[config.mk]
export PLATFORM = asap7
export DESIGN_NAME = controle
export DESIGN_NICKNAME = d
export VERILOG_FILES = /design/src/rtl/controle_pkg.sv /design/src/rtl/controle_aludec.sv /design/src/rtl/controle.sv
export SDC_FILE = /design/constraint.sdc
export NUM_CORES = 1
export LEC_CHECK = 0
export BUFFER_PORTS_ARGS = -buffer_cell BUFx3_ASAP7_75t_R
export CORE_MARGIN = 1
export CORE_UTILIZATION = 40
export CORNER = TC
export DETAILED_ROUTE_END_ITERATION = 16
export GPL_TIMING_DRIVEN = 0
export HOLD_SLACK_MARGIN = 5.0
export PLACE_DENSITY = 0.72
export SYNTH_ARGS = -nofsm -noshare
export SYNTH_HDL_FRONTEND = slang
export SYNTH_HIERARCHICAL = 1
export SYNTH_MINIMUM_KEEP_SIZE = 0
export SYNTH_SLANG_ARGS = --single-unit
[constraint.sdc]
# times in ps, capacitances in fF
create_clock -name clk -period 192 [get_ports clk]
set_input_delay 9.6 -clock clk [delete_from_list [all_inputs] [get_ports clk]]
set_output_delay 9.6 -clock clk [all_outputs]
set_load 1 [all_outputs]
[src/rtl/controle_pkg.sv]
// controle_pkg: opcodes, functs, FSM states and ALU codes shared by the MIPS multicycle control
package controle_pkg;
  localparam logic [5:0] OP_R    = 6'b000000;
  localparam logic [5:0] OP_LW   = 6'b100011;
  localparam logic [5:0] OP_SW   = 6'b101011;
  localparam logic [5:0] OP_BEQ  = 6'b000100;
  localparam logic [5:0] OP_BNE  = 6'b000101;
  localparam logic [5:0] OP_ADDI = 6'b001000;
  localparam logic [5:0] OP_J    = 6'b000010;
  localparam logic [5:0] FN_ADD  = 6'b100000;
  localparam logic [5:0] FN_SUB  = 6'b100010;
  localparam logic [5:0] FN_AND  = 6'b100100;
  localparam logic [5:0] FN_OR   = 6'b100101;
  localparam logic [5:0] FN_SLT  = 6'b101010;
  typedef enum logic [3:0] {
    FETCH, DECODE, MEMADR, MEMRD, MEMWB, MEMWR, RTYPEEX,
    RTYPEWB, BEQEX, BNEEX, ADDIEX, ADDIWB, JEX
  } state_t;
  typedef logic [1:0] aluop_t;
  localparam aluop_t ALUOP_ADD   = 2'b00;
  localparam aluop_t ALUOP_SUB   = 2'b01;
  localparam aluop_t ALUOP_FUNCT = 2'b10;
  localparam logic [2:0] ALU_AND = 3'b000;
  localparam logic [2:0] ALU_OR  = 3'b001;
  localparam logic [2:0] ALU_ADD = 3'b010;
  localparam logic [2:0] ALU_SUB = 3'b110;
  localparam logic [2:0] ALU_SLT = 3'b111;
endpackage

[src/rtl/controle_aludec.sv]
// aludec: maps ALUOp and funct to the ALU operation code
module aludec
  import controle_pkg::*;
(
  input  aluop_t     aluop,
  input  logic [5:0] funct,
  output logic [2:0] alu_control
);
  logic [2:0] fn_op;
  always_comb begin
    fn_op = (funct == FN_ADD) ? ALU_ADD :
            (funct == FN_SUB) ? ALU_SUB :
            (funct == FN_AND) ? ALU_AND :
            (funct == FN_OR)  ? ALU_OR  :
            (funct == FN_SLT) ? ALU_SLT : ALU_AND;
    alu_control = (aluop == ALUOP_SUB)   ? ALU_SUB :
                  (aluop == ALUOP_FUNCT) ? fn_op   : ALU_ADD;
  end
endmodule

[src/rtl/controle.sv]
// controle: multicycle MIPS main control, Moore FSM decoder plus ALU decoder
module controle
  import controle_pkg::*;
(
  input  logic       clk,
  input  logic       rst,
  input  logic [5:0] opcode,
  input  logic [5:0] funct,
  output logic       MemtoReg,
  output logic       RegDst,
  output logic       IorD,
  output logic       ALUSrcA,
  output logic       IRWrite,
  output logic       MemWrite,
  output logic       PCWrite,
  output logic       Branch,
  output logic       RegWrite,
  output logic       BranchNE,
  output logic [1:0] PCSrc,
  output logic [1:0] ALUSrcB,
  output logic [2:0] ALUControl
);
  state_t state, next;
  aluop_t aluop;
  always_ff @(posedge clk or negedge rst)
    if (!rst) state <= FETCH;
    else state <= next;
  always_comb begin
    next = FETCH;
    case (state)
      FETCH:   next = DECODE;
      DECODE:  next = (opcode == OP_LW || opcode == OP_SW) ? MEMADR :
                      (opcode == OP_R)    ? RTYPEEX :
                      (opcode == OP_BEQ)  ? BEQEX   :
                      (opcode == OP_BNE)  ? BNEEX   :
                      (opcode == OP_ADDI) ? ADDIEX  :
                      (opcode == OP_J)    ? JEX     : FETCH;
      MEMADR:  next = (opcode == OP_LW) ? MEMRD : (opcode == OP_SW) ? MEMWR : FETCH;
      MEMRD:   next = MEMWB;
      RTYPEEX: next = RTYPEWB;
      ADDIEX:  next = ADDIWB;
      default: next = FETCH;
    endcase
  end
  always_comb begin
    MemtoReg = 1'b0;
    RegDst   = 1'b0;
    IorD     = 1'b0;
    ALUSrcA  = 1'b0;
    IRWrite  = 1'b0;
    MemWrite = 1'b0;
    PCWrite  = 1'b0;
    Branch   = 1'b0;
    RegWrite = 1'b0;
    BranchNE = 1'b0;
    PCSrc    = 2'b00;
    ALUSrcB  = 2'b00;
    aluop    = ALUOP_ADD;
    case (state)
      FETCH: begin
        ALUSrcB = 2'b01;
        IRWrite = 1'b1;
        PCWrite = 1'b1;
      end
      DECODE:  ALUSrcB = 2'b11;
      MEMADR: begin
        ALUSrcA = 1'b1;
        ALUSrcB = 2'b10;
      end
      MEMRD:   IorD = 1'b1;
      MEMWB: begin
        MemtoReg = 1'b1;
        RegWrite = 1'b1;
      end
      MEMWR: begin
        IorD     = 1'b1;
        MemWrite = 1'b1;
      end
      RTYPEEX: begin
        ALUSrcA = 1'b1;
        aluop   = ALUOP_FUNCT;
      end
      RTYPEWB: begin
        RegDst   = 1'b1;
        RegWrite = 1'b1;
      end
      BEQEX: begin
        ALUSrcA = 1'b1;
        aluop   = ALUOP_SUB;
        PCSrc   = 2'b01;
        Branch  = 1'b1;
      end
      BNEEX: begin
        ALUSrcA  = 1'b1;
        aluop    = ALUOP_SUB;
        PCSrc    = 2'b01;
        BranchNE = 1'b1;
      end
      ADDIEX: begin
        ALUSrcA = 1'b1;
        ALUSrcB = 2'b10;
      end
      ADDIWB:  RegWrite = 1'b1;
      JEX: begin
        PCSrc   = 2'b10;
        PCWrite = 1'b1;
      end
      default: ;
    endcase
  end
  aludec u_aludec (.aluop(aluop), .funct(funct), .alu_control(ALUControl));
endmodule

==> impl_results.md, run 1 <==
- Outcome: complete, but fails checks
- Failing checks: negative setup slack
- Worst-case clock buffer depth: 2
- WL per Instance: 1.46 µm
- Final HPWL DP: 169 µm
- Tcrit/Tclk final: 134%
- Mapped Area: 8.84 µm²
- Core Rows: 17
- Placer Congestion: 0.472
- Cells after synthesis: 81
- Die height: 6.70 µm
- Worst endpoint required time: 182 ps
- Synth area leader: DFFASRHQNx1
- Vias in the first global route: 927
- Pwr Density: 13400 nW/µm²
- Detailed Routing Iterations Pass 1: 2
- Total track usage: 6.73%
- Crit path DAT: 249 ps
- PortBufs: 30
- Routed Antenna Nets: 0
- RSZ-0062 raised after global routing: yes
- Reg-to-Reg Start: state[2]
- Cell with the most instances after synthesis: AND3x1
- Max frequency: 3870 MHz
- Worst setup margin: -66.2 ps
- Crit path to: ALUControl[2]
- Max-cap check violation count: 0
- Count of final hold-check violations: 0
- # clock sinks: 4
- Synth Register Bits: 4
- First-pass GRT wire length: 384 µm
- R2r worst-path depth: 6
- CTS clk-pin slew, worst paths: 10 ps
- Clk root buf: BUFx2
- Ys async rst share: 100%
- Layout cell share with drive strength beyond 1: 60.0%
- Largest net degree at the start of global routing: 11
- DRC viols: 0
- Peak supply drop: 5.90 mV
- Largest register FFs: 4
- Post-placement cell count: 148
- Final-stage net count: 151
- Biggest register: state
- Worst setup path startpoint: state[2]
- Detailed Route WL: 246 µm
- Pre-CTS WS: -35.2 ps
- Max transition margin: 82.3%
- Core area: 21.3 µm²
- FF-to-FF End: state[3]
- Layout Skew: 1.29 ps
- Area Overhead vs Synth: 78.6%
- Seq/Total Area, Yosys: 17.2%
- Initial Utilization: 41.4%
- Vias post-DR: 968
- Post-synth top cells: AND3x1 (11), INVx1 (10), AND4x1 (6), NOR2x1 (6), AND2x2 (5)
- Min Clock Period, post-route: 258 ps
- Die area: 44.9 µm²
- Top cells by area, synth: DFFASRHQNx1 (17%), AND3x1 (11%), AND4x1 (6.9%)
- Top_reg_cell synth: DFFASRHQNx1
- Crit start category: flop
- Final setup fails: 21
- Die width: 6.70 µm
- Yosys cell types: 28
- CTS H-tree depth: 1
- Inserted Diodes: 0
- Drt via density: 5.73
- Syn avg cell area: 0.109 µm²
- Slew Viols, Final: 0
- Largest registers: state: 4 flops
- Synth top area share: 17.2%
- Inserted Clock Buffers: 3
- Worst skew pair latency: 34 ps
- Worst-Margin Slew: 56.5 ps
- FF+latch area: 1.52 µm²
- Critical setup path kind: flop to output port
- Area of the multi-input gates: 6.65 µm²
- I/O pin cnt: 31
- CTS tree: built
- CP Capture Type: output port
- Initial DRC Count: 18
- Synth Warn #: 33
- Total gr overflow: 0
- Hold Crit Class: input pin to flop
- Worst R2R Setup Slack: -48 ps
- Final std cells w/o fill: 169
- CP max FO: 5
- Final core utilization: 74.0%
- Static leakage: 19.2 nW
- FILL cells: 114
==> worst min path at each step <==
stage	startpoint	end	slack [ps]	cells past startpoint
after global placement	rst	state[0]	2	1
after floorplan	rst	state[0]	-12	0
final	opcode[1]	state[3]	7	2
after CTS	opcode[1]	state[3]	8	2
after detailed placement	rst	state[3]	2	1
after global routing	opcode[1]	state[3]	7	2
==> cells in the final DEF (no fill, tap or decap), types with 2 or more instances in the layout <==
| cell type | count |
|---|---|
| BUFx3 | 37 |
| BUFx6f | 9 |
| INVx1 | 9 |
| AND3x1 | 9 |
| BUFx2 | 8 |
| AND4x1 | 6 |
| NOR2x1 | 5 |
| OR3x1 | 4 |
| AND2x4 | 4 |
| DFFASRHQNx1 | 4 |
| TIEHIx1 | 4 |
| INVx2 | 3 |
| XOR2x2 | 3 |
| AO21x1 | 3 |
| NAND2x1 | 3 |
| AND3x4 | 2 |
| XNOR2x2 | 2 |
| AO22x1 | 2 |
| AO221x1 | 2 |
| BUFx12f | 2 |
==> report_power, final <==
group          leakage (nW)  switching [mW]  internal (mW)
combinational          18.4          0.0680         0.0914
sequential            0.606         0.00268         0.0234
clock                 0.205         0.00952         0.0157
total                  19.2          0.0802          0.130
==> critical path: stages, from the launching register on <==
cell and delay [ps]:
DFFASRHQNx1 63, INVx1 21, AND2x4 25, AND3x4 27, AND4x1 32, AO32x2 29
BUFx3 17
==> timing repair <==
item / 4_1_cts / 5_1_grt
endpoints found under the hold margin: 5 / 0
gates resized for setup: 17 / 6
setup endpoints to repair: 21 / 21
gates cloned: 0 / 0
pin swaps: 19 / 8
setup buffers: 14 / 2
hold buffers: 4 / 0
==> routing by layer <==
metal,part of all wire (%),global-route usage [%],routed length (µm),vias to the layer above
M1,-,-,-,385
M2,33,12.3,80,492
M3,51,15.1,126,72
M4,10,2.53,25,19
M5,5.7,2.59,14,0
M6,0,0,0,0
M7,0,0,0,-
==> cell families after synthesis <==
family	Yosys count	share of synthesized area, %
AOI/OAI and AO/OA	13	19.0
and+or+nand+nor	39	40.6
DFF	4	17.2
buffers and inverters	19	13.7
xor gates and xnor gates	5	9.08
other	1	0.495
==> per-stage QoR <==
| step | area [µm²] | setup TNS, ps | power, mW | hold WS, ps |
|---|---|---|---|---|
| after detailed placement | 13.0 | -193 | 0.159 | 2.48 |
| after CTS | 15.5 | -907 | 0.208 | 7.83 |
| after floorplan | 9.40 | -68.0 | 0.120 | -11.6 |
| final | 15.8 | -891 | 0.211 | 7.11 |
| after global routing | 15.8 | -1016 | 0.218 | 6.62 |
| after global placement | 13.0 | -187 | 0.158 | 2.27 |
==> final cells by class <==
cell class	count	share of cell area, %
Multi-Input combinational cell	57	42.1
Timing Repair Buffer	49	31.1
Sequential cell	4	9.61
Tap cell	34	6.28
Inverter	13	4.25
Buffer	5	4.16
Clock buffer	3	1.39
Tie cell	4	1.11
Note: power is estimated with default switching activity, not from simulation.
==> inputs of run 2 (changes only) <==
Settings changed: ABC_AREA set to 1, CORE_UTILIZATION 40 to 45, PLACE_DENSITY 0.72 to 0.77.
==> impl_results.md, run 2 <==
- Cells after synthesis: 96
- Inserted Diodes: 0
- Largest registers: state: 4 flops
- Slew Viols, Final: 0
- CP max FO: 7
- Synth top area share: 14.4%
- Hold Slack: 10.2 ps
- Die height: 6.84 µm
- Layout cell share with drive strength beyond 1: 59.1%
- Worst endpoint required time: 182 ps
- Crit start category: flop
- Worst-case clock buffer depth: 2
- CTS tree: built
- Final core utilization: 78.3%
- Static leakage: 18.7 nW
- Ys async rst share: 100%
- Core area: 22.1 µm²
- Tcrit/Tclk final: 130%
- WL per Instance: 1.32 µm
- Top_reg_cell synth: DFFASRHQNx1
- Total track usage: 6.80%
- CP Capture Type: output port
- Final HPWL DP: 185 µm
- Initial DRC Count: 7
- Yosys cell types: 23
- Detailed Routing Iterations Pass 1: 2
- Placer Congestion: 0.472
- Area Overhead vs Synth: 64.1%
- Commonest non-fill, non-tap cell in the layout: BUFx3
- CTS H-tree depth: 1
- Outcome: complete, but fails checks
- CTS clk-pin slew, worst paths: 9 ps
- Critical setup path kind: flop to output port
- Post-synth top cells: NOR2x1 (15), NAND2x1 (12), INVx1 (11)
- Worst setup margin: -56.8 ps
- Total gr overflow: 0
- Clk root buf: BUFx2
- Count of final hold-check violations: 0
- Inserted Clock Buffers: 3
- Final-stage net count: 170
- Worst skew pair latency: 34 ps
- Pre-CTS WS: -43.7 ps
- Die area: 46.7 µm²
- Max transition margin: 81.2%
- Layout Skew: 1.26 ps
- Cell with the most instances after synthesis: NOR2x1
- Vias in the first global route: 990
- Initial Utilization: 47.7%
- Die width: 6.84 µm
- Worst path max stage delay: 59 ps
- R2r worst-path depth: 7
- Synth Warn #: 33
- Vias post-DR: 993
- First-pass GRT wire length: 393 µm
- Largest register FFs: 4
- Syn avg cell area: 0.110 µm²
- Final setup fails: 21
- Core Rows: 17
- DR WL M3: 132 µm
- Max frequency: 4020 MHz
- M4 WL: 23 µm
- Most frequent cells in the layout: BUFx3 (42), NAND2x1 (11), NOR2x1 (10)
- I/O pin cnt: 31
- M2 wire length: 81 µm
- DRC viols: 0
- Worst path slowest cell: DFFASRHQNx1
- Failing checks: negative setup slack
- Max-cap check violation count: 0
- Synth Register Bits: 4
- Largest net degree at the start of global routing: 9
- Detailed Route WL: 249 µm
- Worst path cell trace: BUFx6f -> NOR2x2 -> NAND2x1 -> INVx1 -> INVx2 -> NOR2x2 -> INVx2 -> OAI21x1 -> BUFx3
- PortBufs: 30
- Hold Crit Class: input pin to flop
- Biggest register: state
- Drt via density: 5.28
- Seq/Total Area, Yosys: 14.4%
- Top cells by area, synth: DFFASRHQNx1 (14%), NOR2x1 (12%), NAND2x1 (10%)
- Min Clock Period, post-route: 249 ps
- Synth area leader: DFFASRHQNx1
- Pwr Density: 12600 nW/µm²
- Final TNS setup: -568 ps
- Hold Path Cell Cnt: 4
- Routed Antenna Nets: 0
- Crit path DAT: 239 ps
- Worst-Margin Slew: 60.3 ps
- Mapped Area: 10.5 µm²
- # clock sinks: 4
- RSZ-0062 raised after global routing: yes
- Peak supply drop: 4.93 mV
[run 2: worst max-delay path: cells and delay by family, from the launching register on]
| family | cells | cell delay [ps] |
|---|---|---|
| compound gates | 1 | 10 |
| simple gates | 3 | 47 |
| flops | 1 | 59 |
| buf+inv | 5 | 88 |
[run 2: metrics by stage]
| stage | power [mW] | cells | cell area (µm²) |
|---|---|---|---|
| after floorplan | 0.112 | 99 | 10.8 |
| after global placement | 0.150 | 163 | 14.4 |
| after detailed placement | 0.152 | 163 | 14.4 |
| after CTS | 0.205 | 184 | 16.6 |
| after global routing | 0.226 | 188 | 17.3 |
| final | 0.217 | 188 | 17.3 |
[run 2: cell families after synthesis]
| family | count (synthesis) | share of synthesized area (%) |
|---|---|---|
| AOI/OAI and AO/OA | 14 | 14.3 |
| other | 1 | 0.416 |
| and+or+nand+nor | 59 | 60.9 |
| buffers and inverters | 18 | 9.97 |
| DFF | 4 | 14.4 |
[run 2: path summary, 6_finish.rpt]
kind | endpoint | slack (ps) | start
max | ALUControl[2] | -57 | state[2]
min | state[1] | 10 | opcode[2]
max in group asynchronous | state[1] | 164 | rst
min in group asynchronous | state[0] | 12 | rst
max reg2reg | state[2] | -20 | state[1]
min reg2reg | state[3] | 116 | state[0]
[run 2: layer usage]
layer  global-route usage (%)  up-vias  share of wire, %
M7                          0        -                 0
M6                          0        0                 0
M5                       2.34        0               4.8
M4                       3.05       14               9.2
M3                       15.8       46                53
M2                       11.6      523                33
M1                          -      410                 -
[run 2: area by class of cell]
| class | count | area (µm²) |
|---|---|---|
| plain buffers | 2 | 0.219 |
| clock buffers | 3 | 0.219 |
| fillers | 116 | 4.78 |
| inverters | 16 | 0.889 |
| multi-input cells | 73 | 8.50 |
| flip-flops and latches | 4 | 1.52 |
| well taps | 34 | 0.991 |
| tie cells | 4 | 0.175 |
| repair buffers | 52 | 4.77 |
[run 2: power breakdown]
part           switching (mW)  leakage [nW]  total [mW]  internal, mW
Combinational          0.0790          17.9       0.165        0.0862
Clock                 0.00941         0.205      0.0251        0.0157
Sequential            0.00309         0.606      0.0266        0.0235
[run 2: repair_timing]
| action | CTS | global route |
|---|---|---|
| hold buffers | 5 | 0 |
| setup buffers | 13 | 7 |
| endpoints found under the hold margin | 6 | 0 |
| cloned | 0 | 0 |
| endpoints found under the setup margin | 20 | 21 |
| resized for setup | 8 | 8 |
| pin swaps | 9 | 9 |
